**config.mk**
```make
export PLATFORM = ihp-sg13g2
export DESIGN_NAME = exec_controller_flat
export DESIGN_NICKNAME = d
export VERILOG_FILES = /design/src/rtl/exec_controller_pkg.sv /design/src/rtl/exec_controller_if.sv /design/src/rtl/exec_controller_word_assembler.sv /design/src/rtl/exec_controller.sv /design/src/flat_wrapper.sv
export SDC_FILE = /design/constraint.sdc
export NUM_CORES = 1
export LEC_CHECK = 0
export BUFFER_PORTS_ARGS = -buffer_cell sg13g2_buf_2
export CAP_MARGIN = 5
export CORE_MARGIN = 20
export CORE_UTILIZATION = 30
export DETAILED_ROUTE_END_ITERATION = 8
export PLACE_DENSITY = 0.6
export SLEW_MARGIN = 20
export SYNTH_ARGS = -nofsm -noshare
export SYNTH_HDL_FRONTEND = slang
export SYNTH_SLANG_ARGS = --single-unit
```
**constraint.sdc**
```tcl
create_clock -name i_clock -period 1.7 [get_ports i_clock]
set_clock_uncertainty 0.1 [all_clocks]
set_input_delay 0.085 -clock i_clock [delete_from_list [all_inputs] [get_ports i_clock]]
set_output_delay 0.085 -clock i_clock [all_outputs]
set_load 0.01 [all_outputs]
```
**src/rtl/exec_controller_pkg.sv**
```systemverilog
// Shared definitions for the execution sequencer: bus widths, UART command
// bytes, the HALT instruction word and the controller state encoding.
package exec_ctrl_pkg;

  localparam int unsigned NB_DATA      = 32;
  localparam int unsigned NB_BYTE      = 8;
  localparam int unsigned DEF_NB_ADDR  = 11;
  localparam int unsigned DEF_NB_CYCLE = 32;
  localparam int unsigned NB_STATE     = 3;

  localparam logic [NB_BYTE-1:0] CMD_LOAD  = 8'h4C;  // 'L'
  localparam logic [NB_BYTE-1:0] CMD_RUN   = 8'h43;  // 'C'
  localparam logic [NB_BYTE-1:0] CMD_STEP  = 8'h53;  // 'S'
  localparam logic [NB_BYTE-1:0] CMD_NEXT  = 8'h4E;  // 'N'
  localparam logic [NB_BYTE-1:0] CMD_ABORT = 8'h41;  // 'A'

  localparam logic [NB_DATA-1:0] HALT_INSTR = 32'hFFFF_FFFF;

  typedef enum logic [NB_STATE-1:0] {
    IDLE      = 3'd0,
    LOAD      = 3'd1,
    READY     = 3'd2,
    RUN       = 3'd3,
    STEP_WAIT = 3'd4,
    STEP_EXEC = 3'd5,
    DONE      = 3'd6
  } state_t;

endpackage

```
**src/rtl/exec_controller_if.sv**
```systemverilog
// Bus between the UART/debug front-end, the pipeline and the sequencer.
// slave  : sequencer side (receives rx bytes and halt, drives memory/CPU control)
// master : front-end / pipeline side
interface exec_controller_if #(
  parameter int unsigned NB_ADDR  = 11,
  parameter int unsigned NB_CYCLE = 32
) ();
  import exec_ctrl_pkg::*;

  logic [NB_BYTE-1:0]  i_rx_data;
  logic                i_rx_valid;
  logic                i_halt;
  logic                o_mem_wr_en;
  logic [NB_ADDR-1:0]  o_mem_wr_addr;
  logic [NB_DATA-1:0]  o_mem_wr_data;
  logic                o_cpu_valid;
  logic                o_cpu_reset;
  logic [NB_CYCLE-1:0] o_cycle_count;
  logic                o_done;
  logic                o_load_error;
  logic [NB_STATE-1:0] o_state;

  modport slave (
    input  i_rx_data, i_rx_valid, i_halt,
    output o_mem_wr_en, o_mem_wr_addr, o_mem_wr_data, o_cpu_valid, o_cpu_reset,
           o_cycle_count, o_done, o_load_error, o_state
  );

  modport master (
    output i_rx_data, i_rx_valid, i_halt,
    input  o_mem_wr_en, o_mem_wr_addr, o_mem_wr_data, o_cpu_valid, o_cpu_reset,
           o_cycle_count, o_done, o_load_error, o_state
  );

endinterface

```
**src/rtl/exec_controller_word_assembler.sv**
```systemverilog
// Packs a big-endian byte stream into words.
// clock, reset : clock and synchronous active-high reset
// clear        : restart word alignment (start of a new load)
// byte_valid   : byte strobe, byte_data : the byte
// word_valid_c : combinational pulse on the strobe of the 4th byte of a word
// word_c       : the completed word, valid with word_valid_c
module word_assembler
  import exec_ctrl_pkg::*;
(
  input  logic               clock,
  input  logic               reset,
  input  logic               clear,
  input  logic               byte_valid,
  input  logic [NB_BYTE-1:0] byte_data,
  output logic               word_valid_c,
  output logic [NB_DATA-1:0] word_c
);

  localparam int unsigned NB_SHIFT = NB_DATA - NB_BYTE;
  localparam int unsigned NB_CNT   = 2;

  logic [NB_CNT-1:0]   byte_cnt;
  logic [NB_SHIFT-1:0] shift;

  // Earlier bytes sit in the upper lanes; the live byte completes the word
  // without an extra register stage.
  assign word_c       = {shift, byte_data};
  assign word_valid_c = byte_valid && (byte_cnt == NB_CNT'(3));

  always_ff @(posedge clock) begin
    if (reset || clear) begin
      byte_cnt <= '0;
      shift    <= '0;
    end else if (byte_valid) begin
      byte_cnt <= byte_cnt + NB_CNT'(1);
      shift    <= {shift[NB_SHIFT-NB_BYTE-1:0], byte_data};
    end
  end

endmodule

```
**src/rtl/exec_controller.sv**
```systemverilog
// Execution sequencer: loads program memory from the UART byte stream, then
// runs the pipeline continuously or single-stepped, counting enabled cycles.
// i_clock, i_reset : clock and synchronous active-high reset
// bus              : rx bytes, halt in; memory write port, cpu valid/reset,
//                    cycle count, done, load error and state out
module exec_controller
  import exec_ctrl_pkg::*;
#(
  parameter int unsigned NB_ADDR  = DEF_NB_ADDR,
  parameter int unsigned NB_CYCLE = DEF_NB_CYCLE
) (
  input  logic                i_clock,
  input  logic                i_reset,
  exec_controller_if.slave    bus
);

  state_t              state;
  logic [NB_ADDR-1:0]  addr;
  logic                cpu_valid;
  logic                cpu_reset;
  logic                mem_wr_en;
  logic [NB_ADDR-1:0]  mem_wr_addr;
  logic [NB_DATA-1:0]  mem_wr_data;
  logic [NB_CYCLE-1:0] cycle_count;
  logic                done;
  logic                load_error;

  logic                word_valid_c;
  logic [NB_DATA-1:0]  word_c;
  logic                cmd_state_c;
  logic                load_start_c;
  logic                asm_byte_valid_c;

  // States in which a new load may be started.
  assign cmd_state_c      = (state == IDLE) || (state == READY) || (state == DONE);
  assign load_start_c     = bus.i_rx_valid && (bus.i_rx_data == CMD_LOAD) && cmd_state_c;
  assign asm_byte_valid_c = bus.i_rx_valid && (state == LOAD);

  word_assembler u_word_assembler (
    .clock        (i_clock),
    .reset        (i_reset),
    .clear        (load_start_c),
    .byte_valid   (asm_byte_valid_c),
    .byte_data    (bus.i_rx_data),
    .word_valid_c (word_valid_c),
    .word_c       (word_c)
  );

  // Sequencer state machine with registered outputs.
  always_ff @(posedge i_clock) begin
    if (i_reset) begin
      state       <= IDLE;
      addr        <= '0;
      cpu_valid   <= 1'b0;
      cpu_reset   <= 1'b0;
      mem_wr_en   <= 1'b0;
      mem_wr_addr <= '0;
      mem_wr_data <= '0;
      cycle_count <= '0;
      done        <= 1'b0;
      load_error  <= 1'b0;
    end else begin
      cpu_reset <= 1'b0;
      mem_wr_en <= 1'b0;
      done      <= 1'b0;
      cpu_valid <= 1'b0;

      // Count every enabled pipeline clock, saturating at all-ones.
      if (cpu_valid && (cycle_count != '1)) begin
        cycle_count <= cycle_count + NB_CYCLE'(1);
      end

      case (state)
        IDLE: begin
          if (load_start_c) begin
            state      <= LOAD;
            addr       <= '0;
            load_error <= 1'b0;
          end
        end

        LOAD: begin
          if (word_valid_c) begin
            mem_wr_en   <= 1'b1;
            mem_wr_addr <= addr;
            mem_wr_data <= word_c;
            addr        <= addr + NB_ADDR'(1);
            if (word_c == HALT_INSTR) begin
              state <= READY;
            end else if (addr == '1) begin
              // Memory full without a HALT word: stop rather than wrap.
              load_error <= 1'b1;
              state      <= READY;
            end
          end
        end

        READY, DONE: begin
          if (load_start_c) begin
            state      <= LOAD;
            addr       <= '0;
            load_error <= 1'b0;
          end else if (bus.i_rx_valid && (bus.i_rx_data == CMD_RUN)) begin
            cpu_reset   <= 1'b1;
            cycle_count <= '0;
            state       <= RUN;
          end else if (bus.i_rx_valid && (bus.i_rx_data == CMD_STEP)) begin
            cpu_reset   <= 1'b1;
            cycle_count <= '0;
            state       <= STEP_WAIT;
          end
        end

        RUN: begin
          // The first RUN clock has valid low (pipeline is in soft reset),
          // so halt is only honoured once the pipeline is enabled.
          if (cpu_valid && bus.i_halt) begin
            state <= DONE;
            done  <= 1'b1;
          end else begin
            cpu_valid <= 1'b1;
          end
        end

        STEP_WAIT: begin
          if (bus.i_rx_valid && (bus.i_rx_data == CMD_NEXT)) begin
            state     <= STEP_EXEC;
            cpu_valid <= 1'b1;
          end else if (bus.i_rx_valid && (bus.i_rx_data == CMD_ABORT)) begin
            state <= DONE;
            done  <= 1'b1;
          end
        end

        STEP_EXEC: begin
          if (bus.i_halt) begin
            state <= DONE;
            done  <= 1'b1;
          end else begin
            state <= STEP_WAIT;
          end
        end

        default: state <= IDLE;
      endcase
    end
  end

  assign bus.o_state       = state;
  assign bus.o_cpu_valid   = cpu_valid;
  assign bus.o_cpu_reset   = cpu_reset;
  assign bus.o_mem_wr_en   = mem_wr_en;
  assign bus.o_mem_wr_addr = mem_wr_addr;
  assign bus.o_mem_wr_data = mem_wr_data;
  assign bus.o_cycle_count = cycle_count;
  assign bus.o_done        = done;
  assign bus.o_load_error  = load_error;

endmodule
```
**src/flat_wrapper.sv**
```systemverilog
// flat-port wrapper written by rule: the top's interface ports become plain ports
module exec_controller_flat import exec_ctrl_pkg::*;
#(
  parameter int unsigned NB_ADDR  = DEF_NB_ADDR,
  parameter int unsigned NB_CYCLE = DEF_NB_CYCLE
)
  (i_clock, i_reset, bus_i_rx_data, bus_i_rx_valid, bus_i_halt, bus_o_mem_wr_en, bus_o_mem_wr_addr, bus_o_mem_wr_data, bus_o_cpu_valid, bus_o_cpu_reset, bus_o_cycle_count, bus_o_done, bus_o_load_error, bus_o_state);
  exec_controller_if #(.NB_ADDR(NB_ADDR), .NB_CYCLE(NB_CYCLE)) bus_i ();
  input  logic i_clock;
  input  logic i_reset;
  input wire logic [$bits(bus_i.i_rx_data)-1:0] bus_i_rx_data;
  input wire logic [$bits(bus_i.i_rx_valid)-1:0] bus_i_rx_valid;
  input wire logic [$bits(bus_i.i_halt)-1:0] bus_i_halt;
  output wire logic [$bits(bus_i.o_mem_wr_en)-1:0] bus_o_mem_wr_en;
  output wire logic [$bits(bus_i.o_mem_wr_addr)-1:0] bus_o_mem_wr_addr;
  output wire logic [$bits(bus_i.o_mem_wr_data)-1:0] bus_o_mem_wr_data;
  output wire logic [$bits(bus_i.o_cpu_valid)-1:0] bus_o_cpu_valid;
  output wire logic [$bits(bus_i.o_cpu_reset)-1:0] bus_o_cpu_reset;
  output wire logic [$bits(bus_i.o_cycle_count)-1:0] bus_o_cycle_count;
  output wire logic [$bits(bus_i.o_done)-1:0] bus_o_done;
  output wire logic [$bits(bus_i.o_load_error)-1:0] bus_o_load_error;
  output wire logic [$bits(bus_i.o_state)-1:0] bus_o_state;
  assign bus_i.i_rx_data = bus_i_rx_data;
  assign bus_i.i_rx_valid = bus_i_rx_valid;
  assign bus_i.i_halt = bus_i_halt;
  assign bus_o_mem_wr_en = bus_i.o_mem_wr_en;
  assign bus_o_mem_wr_addr = bus_i.o_mem_wr_addr;
  assign bus_o_mem_wr_data = bus_i.o_mem_wr_data;
  assign bus_o_cpu_valid = bus_i.o_cpu_valid;
  assign bus_o_cpu_reset = bus_i.o_cpu_reset;
  assign bus_o_cycle_count = bus_i.o_cycle_count;
  assign bus_o_done = bus_i.o_done;
  assign bus_o_load_error = bus_i.o_load_error;
  assign bus_o_state = bus_i.o_state;
  exec_controller #(.NB_ADDR(NB_ADDR), .NB_CYCLE(NB_CYCLE)) u_core (.i_clock(i_clock), .i_reset(i_reset), .bus(bus_i));
endmodule
```
==> results.yml, run 1 <==
min_path:
  hold-path-cell-count: 2
  hold_class: "reg -> reg"
  hold_path_startpoint: "u_core.bus.o_mem_wr_data[14]"
clocking:
  insertion_delay_ps: 380
  cts_buffers: 49
  postCtsSetupRepairBufs: 0
  clk_pin_slew_worst_paths_ps: 20
  cts.sinks: 120
  postCtsResizedCells: 0
  htreeDepth: 5
  cts_hold_buf: 13
  clk_path_buf_depth: 3
  cts_tree: "done"
  cts_root_buffer: "buf_8"
finish:
  areaGrowthSynthToFinish_pct: 32.79
  final_util_pct: 41.26
  num_antenna_cells: 0
  drive_gt1_share_pct: 16.85
  instances_no_fill: 926
  final_nets: 932
synthesis:
  yosysSeqAreaShare_pct: 55.71
  synthCells: 633
  netlist.area_leader.share_pct: 55.71
  synth_ff_type: "dfrbpq_1"
  syn_area_per_cell_sq_um: 16.67
  synth.most_common_cell: "nand2_1"
  synth-seq-cells: 120
  synth_common_cells: "nand2_1 (150), dfrbpq_1 (120), a21oi_1 (79), nor2_1 (56), nand4_1 (29)"
  yosysWarnings: 1
  syn-cell-area_sq_um: 10550
  netlist_top_cells_area: "dfrbpq_1 (56%), nand2_1 (10%), a21oi_1 (6.8%), nor2_1 (3.9%), xor2_1 (3.3%)"
  yosysTopAreaCell: "dfrbpq_1"
  ys_types: 33
power_and_ir_drop:
  vdd_drop_max_v: 0.01735
  finalPower_mw: 7.858
  p_leak_nw: 1318
  cellPowerDensity_nw_per_um2: 560.8
global_routing:
  first_global_vias: 5219
  use_metal2_pct: 14.58
  grt_most_used_layer: "Metal2"
  grtUsageTotal_pct: 5.925
  grt_pass1_wl_um: 34860
  grt_overflow: 0
  metal3_usage_pct: 9.650
  grt_max_degree: 17
  antenna_found_initial: 0
  grtUsagemetal4_pct: 0
critical_path:
  worstPathRequired_ps: 1850
  cp-start-kind: "flop"
  cp_max_fo: 7
  rr_startpoint: "u_core.bus.o_cycle_count[6]"
  r2r_cells: 7
  worstSetupStartpoint: "u_core.bus.o_cycle_count[6]"
  arrival_ps: 1700
  cp-end-kind: "flop"
  path_class: "reg -> reg"
timing:
  min_period_over_period_pct: 91.16
  setup_tns_ps: 0
  setup_viol: 0
  finalCriticalPeriod_ps: 1550
  slew_violations: 0
  setup_slack_ps: 150.3
  max_freq_mhz: 645.3
  rsz0062_at_grt: "no"
  fanout_violations: 1
  tightest_slew_ps: 269.8
  timing.slew.headroom_pct: 89.24
  hold_violations: 0
route:
  viasPerCell: 5.287
  drt_wl_total_um: 22440
  wl_metal4_um: 234
  ant_nets: 0
  drt_iter0_markers: 214
  wl_metal2_um: 11850
  vias: 4896
  drt_first_pass_iters: 4
  wl_per_cell_um: 24.24
  remaining_drc_errors: 0
  dr_wl_metal3_um: 10360
die:
  rows: 48
  die_w_um: 227.6
  die_y_um: 227.6
  ios: 95
  die_area_sq_um: 51780
  coreArea_sq_um: 33970
  taps: 0
  start_util_pct: 31.07
placed_design:
  numPortBuffers: 94
  place.gp.congestion: 0.4973
  dp_cells: 856
  pre_cts_slack_ps: 183.1
  dp_hpwl_um: 17160
outcome:
  status: "finished with violations"
  violations: "max-fanout violations"
job:
  max_cap_viol_count: 0
## cells by family after synthesis
group | synth area share [%]
multiplexers | 0.5158
flip-flops | 55.71
other | 0.06878
XOR/XNOR | 4.952
AO/OA/AOI/OAI | 8.150
AND/OR/NAND/NOR | 25.96
buffers and inverters | 4.642
## routing by layer
layer | part of all wire, % | vias to the layer above
Metal5 | 0 | -
Metal4 | 1.0 | 0
Metal3 | 46 | 62
Metal2 | 53 | 2158
Metal1 | - | 2676
## flip-flops by register name, indices dropped and copies added (netlist names)
register                          cells
u_core.bus.o_mem_wr_addr             11
u_core.u_word_assembler.byte_cnt      2
u_core.bus.o_cycle_count             32
u_core.bus.o_mem_wr_data             32
u_core.bus.o_load_error               1
u_core.u_word_assembler.shift        24
u_core.bus.o_cpu_reset                1
u_core.addr                          11
u_core.bus.o_state                    3
u_core.bus.o_done                     1
u_core.bus.o_cpu_valid                1
u_core.bus.o_mem_wr_en                1
## where the power goes
group,switching [mW],internal (mW),total (mW)
Sequential,0.000142,3.83,3.83
Clock,1.12,2.80,3.92
Combinational,0.0826,0.0322,0.115
## stage by stage
stage | instance area, sq um | hold WS, ps
2_1_floorplan | 11420 | 88.50
6_report | 14010 | 195.8
4_1_cts | 14010 | 185.6
3_3_place_gp | 12250 | 164.4
3_5_place_dp | 12250 | 161.6
5_1_grt | 14010 | 205.7
## critical path, cell delays in order (launching register included)
cell      delay, ps
dfrbpq_1        220
nand4_1         250
nor3_2          170
and2_2          170
buf_1           170
nand4_1         170
xor2_1          130
nor2_1           50
## placed cells by master (no fill, tap or decap)
master / Yosys / layout
a21o_1: 1 / 1
a21oi_1: 79 / 79
a221oi_1: 4 / 4
and2_1: 15 / 15
and2_2: 1 / 1
and3_1: 3 / 3
and4_1: 7 / 7
buf_1: 19 / 49
buf_16: 0 / 16
buf_2: 20 / 97
buf_4: 0 / 1
buf_8: 4 / 33
dfrbpq_1: 120 / 120
dlygate4sd3_1: 0 / 13
inv_1: 14 / 22
mux2_1: 3 / 3
nand2_1: 150 / 150
nand2_2: 1 / 1
nand2b_1: 6 / 6
nand3_1: 21 / 21
nand3b_1: 2 / 2
nand4_1: 29 / 29
nor2_1: 56 / 56
nor2_2: 1 / 1
nor2b_1: 6 / 6
nor2b_2: 1 / 1
nor3_1: 9 / 9
nor3_2: 5 / 5
nor4_1: 4 / 4
o21ai_1: 8 / 8
or2_1: 4 / 4
or3_1: 2 / 2
or4_1: 1 / 1
tiehi: 1 / 120
xnor2_1: 12 / 12
xor2_1: 24 / 24
## final timing paths
kind	to	slack, ps
max reg2reg	u_core.bus.o_cycle_count[18]	150
min	u_core.bus.o_mem_wr_data[14]	200
min reg2reg	u_core.bus.o_mem_wr_data[14]	200
max	u_core.bus.o_cycle_count[18]	150
## cell type report
type / count / area, sq um
fillers: 2113 / 19950
flip-flops and latches: 120 / 5879
multi-input cells: 455 / 4177
clock buffers: 49 / 1504
repair buffers: 160 / 1462
tie cells: 120 / 870.9
inverters: 14 / 76.20
clock inverters: 8 / 43.55
(Power assumes the default switching activity.)
==> run 2, diff against run 1 <==
- CTS_BUF_LIST: default -> sg13g2_buf_2
- SLEW_MARGIN: 20 -> 40
==> run 2 against run 1 <==
Against the previous run: the flow still finishes with violations (max-fanout violations); global-route usage shrank 0.094 points; sequential cell count did not move; largest cell class unchanged; critical endpoint is now u_core.bus.o_cycle_count[14]; wire length decreased by 0.96%; non-clock buffer count is the same.
==> results.yml, run 2 (synthesis gave the netlist of run 1 again) <==
critical_path:
  crit_end: "u_core.bus.o_cycle_count[14]"
  cp_max_fo: 7
  cp_slowest_cell: "dfrbpq_1"
  arrival_ps: 1750
  crit_top_cell: "nand4_1"
  cpPeakStageDelay_ps: 240
  rr_endpoint: "u_core.bus.o_cycle_count[14]"
  crit_path_cell_trace: "nand4_1 > nor3_2 > and2_2 > buf_1 > nand4_1 > xor2_1 > nor2_1"
  cp_num_cells: 7
  rr_startpoint: "u_core.bus.o_cycle_count[6]"
  r2r_cells: 7
  crit_family: "simple AND/OR/NAND/NOR gates"
  cp-start-kind: "flop"
  cp-end-kind: "flop"
  worstPathRequired_ps: 1900
  path_class: "reg -> reg"
  critPathBufInv: 1
  worstSetupStartpoint: "u_core.bus.o_cycle_count[6]"
  reg2reg_slack_ps: 150
die:
  start_util_pct: 31.07
  taps: 0
  coreArea_sq_um: 33970
  die_y_um: 227.6
  die_w_um: 227.6
  ios: 95
  rows: 48
  die_area_sq_um: 51780
outcome:
  violations: "max-fanout violations"
  status: "finished with violations"
route:
  drt_iter0_markers: 185
  drt_wl_total_um: 22230
  drt_first_pass_iters: 4
  viasPerCell: 5.229
  ant_nets: 0
  vias: 4842
  remaining_drc_errors: 0
  wl_per_cell_um: 24.01
finish:
  num_antenna_cells: 0
  final_nets: 932
  final_common_cell: "nand2_1"
  areaGrowthSynthToFinish_pct: 22.75
  drive_gt1_share_pct: 16.85
  mostFrequentLayoutCells: "nand2_1 (150), buf_2 (146), dfrbpq_1 (120), tiehi (120), a21oi_1 (79)"
timing:
  slew_violations: 0
  tightest_slew_ps: 263.6
  hold_violations: 0
  fanout_violations: 1
  finalCriticalPeriod_ps: 1551
  rsz0062_at_grt: "no"
  max_freq_mhz: 644.7
  timing.slew.headroom_pct: 89.49
  min_period_over_period_pct: 91.24
  setup_tns_ps: 0
  setup_viol: 0
clocking:
  clk_path_buf_depth: 3
  clk_pin_slew_worst_paths_ps: 50
  htreeDepth: 5
  postCtsSetupRepairBufs: 0
  cts_root_buffer: "buf_2"
  cts_tree: "done"
  insertion_delay_ps: 430
  postCtsResizedCells: 0
  cts.sinks: 120
  cts_buffers: 49
global_routing:
  antenna_found_initial: 0
  grt_max_degree: 17
  first_global_vias: 5185
  grt_overflow: 0
  grtUsageTotal_pct: 5.831
  grt_pass1_wl_um: 34470
min_path:
  hold_class: "in -> reg"
placed_design:
  dp_hpwl_um: 17160
  place.gp.congestion: 0.4973
  numPortBuffers: 94
power_and_ir_drop:
  cellPowerDensity_nw_per_um2: 405.1
  vdd_drop_max_v: 0.003302
  p_leak_nw: 1345
  finalPower_mw: 5.247
job:
  max_cap_viol_count: 0
run 2: cell types whose count changed in the layout (fill, tap and decap cells not counted):
cell,change
buf_16,-16
buf_2,+49
buf_8,-33
run 2: layout make-up:
cell class                      count  area, sq um
Clock buffer                       49        444.5
Clock inverter                      8        43.55
Tie cell                          120        870.9
Timing Repair Buffer              160         1462
Inverter                           14        76.20
Fill cell                        2214        21010
Multi-Input combinational cell    455         4177
Sequential cell                   120         5879
run 2: how the worst min path moves through the flow:
| stage | start | end | slack (ps) | cells past startpoint |
|---|---|---|---|---|
| 4_1_cts | bus_i_rx_data[6] | u_core.bus.o_mem_wr_data[6] | 130 | 4 |
| 5_1_grt | bus_i_rx_data[7] | u_core.u_word_assembler.shift[7] | 90 | 4 |
| 6_report | bus_i_rx_data[7] | u_core.u_word_assembler.shift[7] | 160 | 4 |
| 3_5_place_dp | i_reset | u_core.bus.o_cpu_valid | 160 | 2 |
| 3_3_place_gp | i_reset | u_core.bus.o_done | 160 | 2 |
| 2_1_floorplan | bus_i_rx_data[2] | u_core.u_word_assembler.shift[2] | 90 | 2 |
run 2: per-stage QoR:
stage	util [%]	area, sq um	hold slack (ps)	worst slack, ps	instances
6_report	38.14	12950	156.9	148.8	926
5_1_grt	38.14	12950	94.16	2.894	926
4_1_cts	38.14	12950	126.5	156.7	926
3_5_place_dp	36.07	12250	161.6	183.1	856
3_3_place_gp	36.07	12250	164.4	207.9	856
2_1_floorplan	-	11420	88.50	270.3	752
run 2: what timing repair did:
item,4_1_cts,5_1_grt
endpoints found under the setup margin,0,1
hold buffers,13,0
endpoints found under the hold margin,33,0
run 2: worst register-to-register path, stage by stage, from the launching register on:
cell	delay, ps
dfrbpq_1	240
nand4_1	240
nor3_2	170
and2_2	180
buf_1	170
nand4_1	160
xor2_1	120
nor2_1	60
run 2: metal layers:
layer / part of all wire (%) / track usage (%) / up-vias / routed length (um)
Metal3: 47 / 9.822 / 67 / 10380
Metal5: 0 / 0 / - / 0
Metal4: 1.5 / 0.1108 / 0 / 337
Metal2: 52 / 13.82 / 2116 / 11510
Metal1: - / - / 2659 / -
run 2: report_power, final:
group / total [mW] / internal (mW) / switching [mW]
Sequential: 3.80 / 3.80 / 0.000146
Clock: 1.33 / 0.579 / 0.755
Combinational: 0.113 / 0.0322 / 0.0811
==> run 3, diff against run 2 <==
- CELL_PAD_IN_SITES_DETAIL_PLACEMENT: default -> 1
- CELL_PAD_IN_SITES_GLOBAL_PLACEMENT: default -> 2
- PLACE_DENSITY: 0.6 -> 0.79
==> run 3 against run 2 <==
Against the previous run: the flow still finishes with violations (max-fanout violations); fmax fell by 0.82%; clock power about the same; register-to-register slack about the same; power about the same; largest power group unchanged.
==> results.yml, run 3 (synthesis gave the netlist of run 1 again) <==
critical_path:
  reg2reg_slack_ps: 140
  cpPeakStageDelay_ps: 250
  crit_top_cell: "and4_1"
  path_class: "reg -> reg"
  worstPathRequired_ps: 1920
  cp_max_fo: 7
  crit_path_cell_trace: "and4_1 > and4_1 > and2_2 > buf_1 > nand4_1 > xor2_1 > nor2_1"
  cp_slowest_cell: "dfrbpq_1"
  cp-start-kind: "flop"
  arrival_ps: 1780
  cp-end-kind: "flop"
finish:
  areaGrowthSynthToFinish_pct: 23.40
  finalInstanceArea_sq_um: 13020
  final_nets: 937
  final_common_cell: "nand2_1"
  drive_gt1_share_pct: 16.54
  num_antenna_cells: 0
  mostFrequentLayoutCells: "nand2_1 (150), buf_2 (144), dfrbpq_1 (120), tiehi (120), a21oi_1 (79)"
placed_design:
  place.gp.congestion: 0.4954
  numPortBuffers: 94
  dp_hpwl_um: 18230
  pre_cts_slack_ps: 164.5
  placed_area_sq_um: 12270
power_and_ir_drop:
  p_leak_nw: 1265
  vdd_drop_max_v: 0.008086
  finalPower_mw: 5.250
  cellPowerDensity_nw_per_um2: 403.2
clocking:
  clk_path_buf_depth: 3
  cts.sinks: 120
  insertion_delay_ps: 430
  cts_hold_buf: 16
  clk_pin_slew_worst_paths_ps: 50
  cts_tree: "done"
  cts_root_buffer: "buf_2"
  postCtsSetupRepairBufs: 0
  htreeDepth: 5
  cts_buffers: 49
  postCtsResizedCells: 0
die:
  taps: 0
  start_util_pct: 31.07
  coreArea_sq_um: 33970
  die_y_um: 227.6
  die_area_sq_um: 51780
  die_w_um: 227.6
  ios: 95
  rows: 48
global_routing:
  grt_pass1_wl_um: 36760
  grt_max_degree: 17
  grtUsageTotal_pct: 6.187
  first_global_vias: 5417
  antenna_found_initial: 0
  grt_overflow: 0
  grtUsagemetal4_pct: 0.03409
  metal3_usage_pct: 10.25
  grt_most_used_layer: "Metal2"
  use_metal2_pct: 14.96
timing:
  fanout_violations: 1
  tightest_slew_ps: 286.7
  finalCriticalPeriod_ps: 1564
  setup_tns_ps: 0
  min_period_over_period_pct: 92.00
  setup_slack_ps: 136.1
  timing.slew.headroom_pct: 88.57
  rsz0062_at_grt: "no"
  hold_violations: 0
  max_freq_mhz: 639.4
  slew_violations: 0
  setup_viol: 0
min_path:
  hold_class: "in -> reg"
route:
  remaining_drc_errors: 0
  drt_wl_total_um: 23560
  drt_iter0_markers: 215
  wl_per_cell_um: 25.31
  viasPerCell: 5.217
  vias: 4857
  ant_nets: 0
  drt_first_pass_iters: 4
outcome:
  violations: "max-fanout violations"
  status: "finished with violations"
job:
  max_cap_viol_count: 0
[run 3: changes by cell type in the layout (fill, tap and decap cells not counted)]
| cell | previous run | this run |
|---|---|---|
| buf_1 | 49 | 53 |
| dlygate4sd3_1 | 13 | 16 |
| buf_4 | 1 | 0 |
| buf_8 | 0 | 1 |
| buf_2 | 146 | 144 |
[run 3: power breakdown]
part / switching [mW] / total (mW) / internal [mW]
clock: 0.755 / 1.34 / 0.579
sequential: 0.000137 / 3.80 / 3.80
combinational: 0.0836 / 0.116 / 0.0323
[run 3: per-stage QoR]
stage | hold WS (ps) | util [%] | instances
3_3_place_gp | 185.3 | 36.13 | 858
2_1_floorplan | 88.50 | - | 752
6_report | 144.9 | 38.34 | 931
3_5_place_dp | 191.6 | 36.13 | 858
5_1_grt | 67.26 | 38.34 | 931
4_1_cts | 111.2 | 38.34 | 931
[run 3: layout make-up]
| class | instances | area, sq um |
|---|---|---|
| Fill cell | 2483 | 20940 |
| Sequential cell | 120 | 5879 |
| Clock inverter | 8 | 43.55 |
| Multi-Input combinational cell | 455 | 4177 |
| Tie cell | 120 | 870.9 |
| Timing Repair Buffer | 165 | 1531 |
| Inverter | 14 | 76.20 |
| Clock buffer | 49 | 444.5 |
[run 3: critical path, delay by kind of cell, from the launching register on]
| family | cells | cell delay, ps |
|---|---|---|
| xor gates and xnor gates | 1 | 120 |
| DFF | 1 | 250 |
| and+or+nand+nor | 5 | 810 |
| buffers and inverters | 1 | 170 |
[run 3: worst paths after layout]
path / cells past startpoint / endpoint / startpoint
worst max-delay path: 7 / u_core.bus.o_cycle_count[14] / u_core.bus.o_cycle_count[0]
worst min-delay path: 4 / u_core.bus.o_mem_wr_data[5] / bus_i_rx_data[5]
worst max register to register: 7 / u_core.bus.o_cycle_count[14] / u_core.bus.o_cycle_count[0]
worst min register to register: 2 / u_core.bus.o_mem_wr_data[15] / u_core.bus.o_mem_wr_data[15]
[run 3: routing by layer]
layer   part of all wire [%]  wire (um)  vias to the layer above
Metal3                    46      10790                       34
Metal5                 0.047         11                        -
Metal4                  0.67        159                        5
Metal2                    53      12600                     2143
Metal1                     -          -                     2675
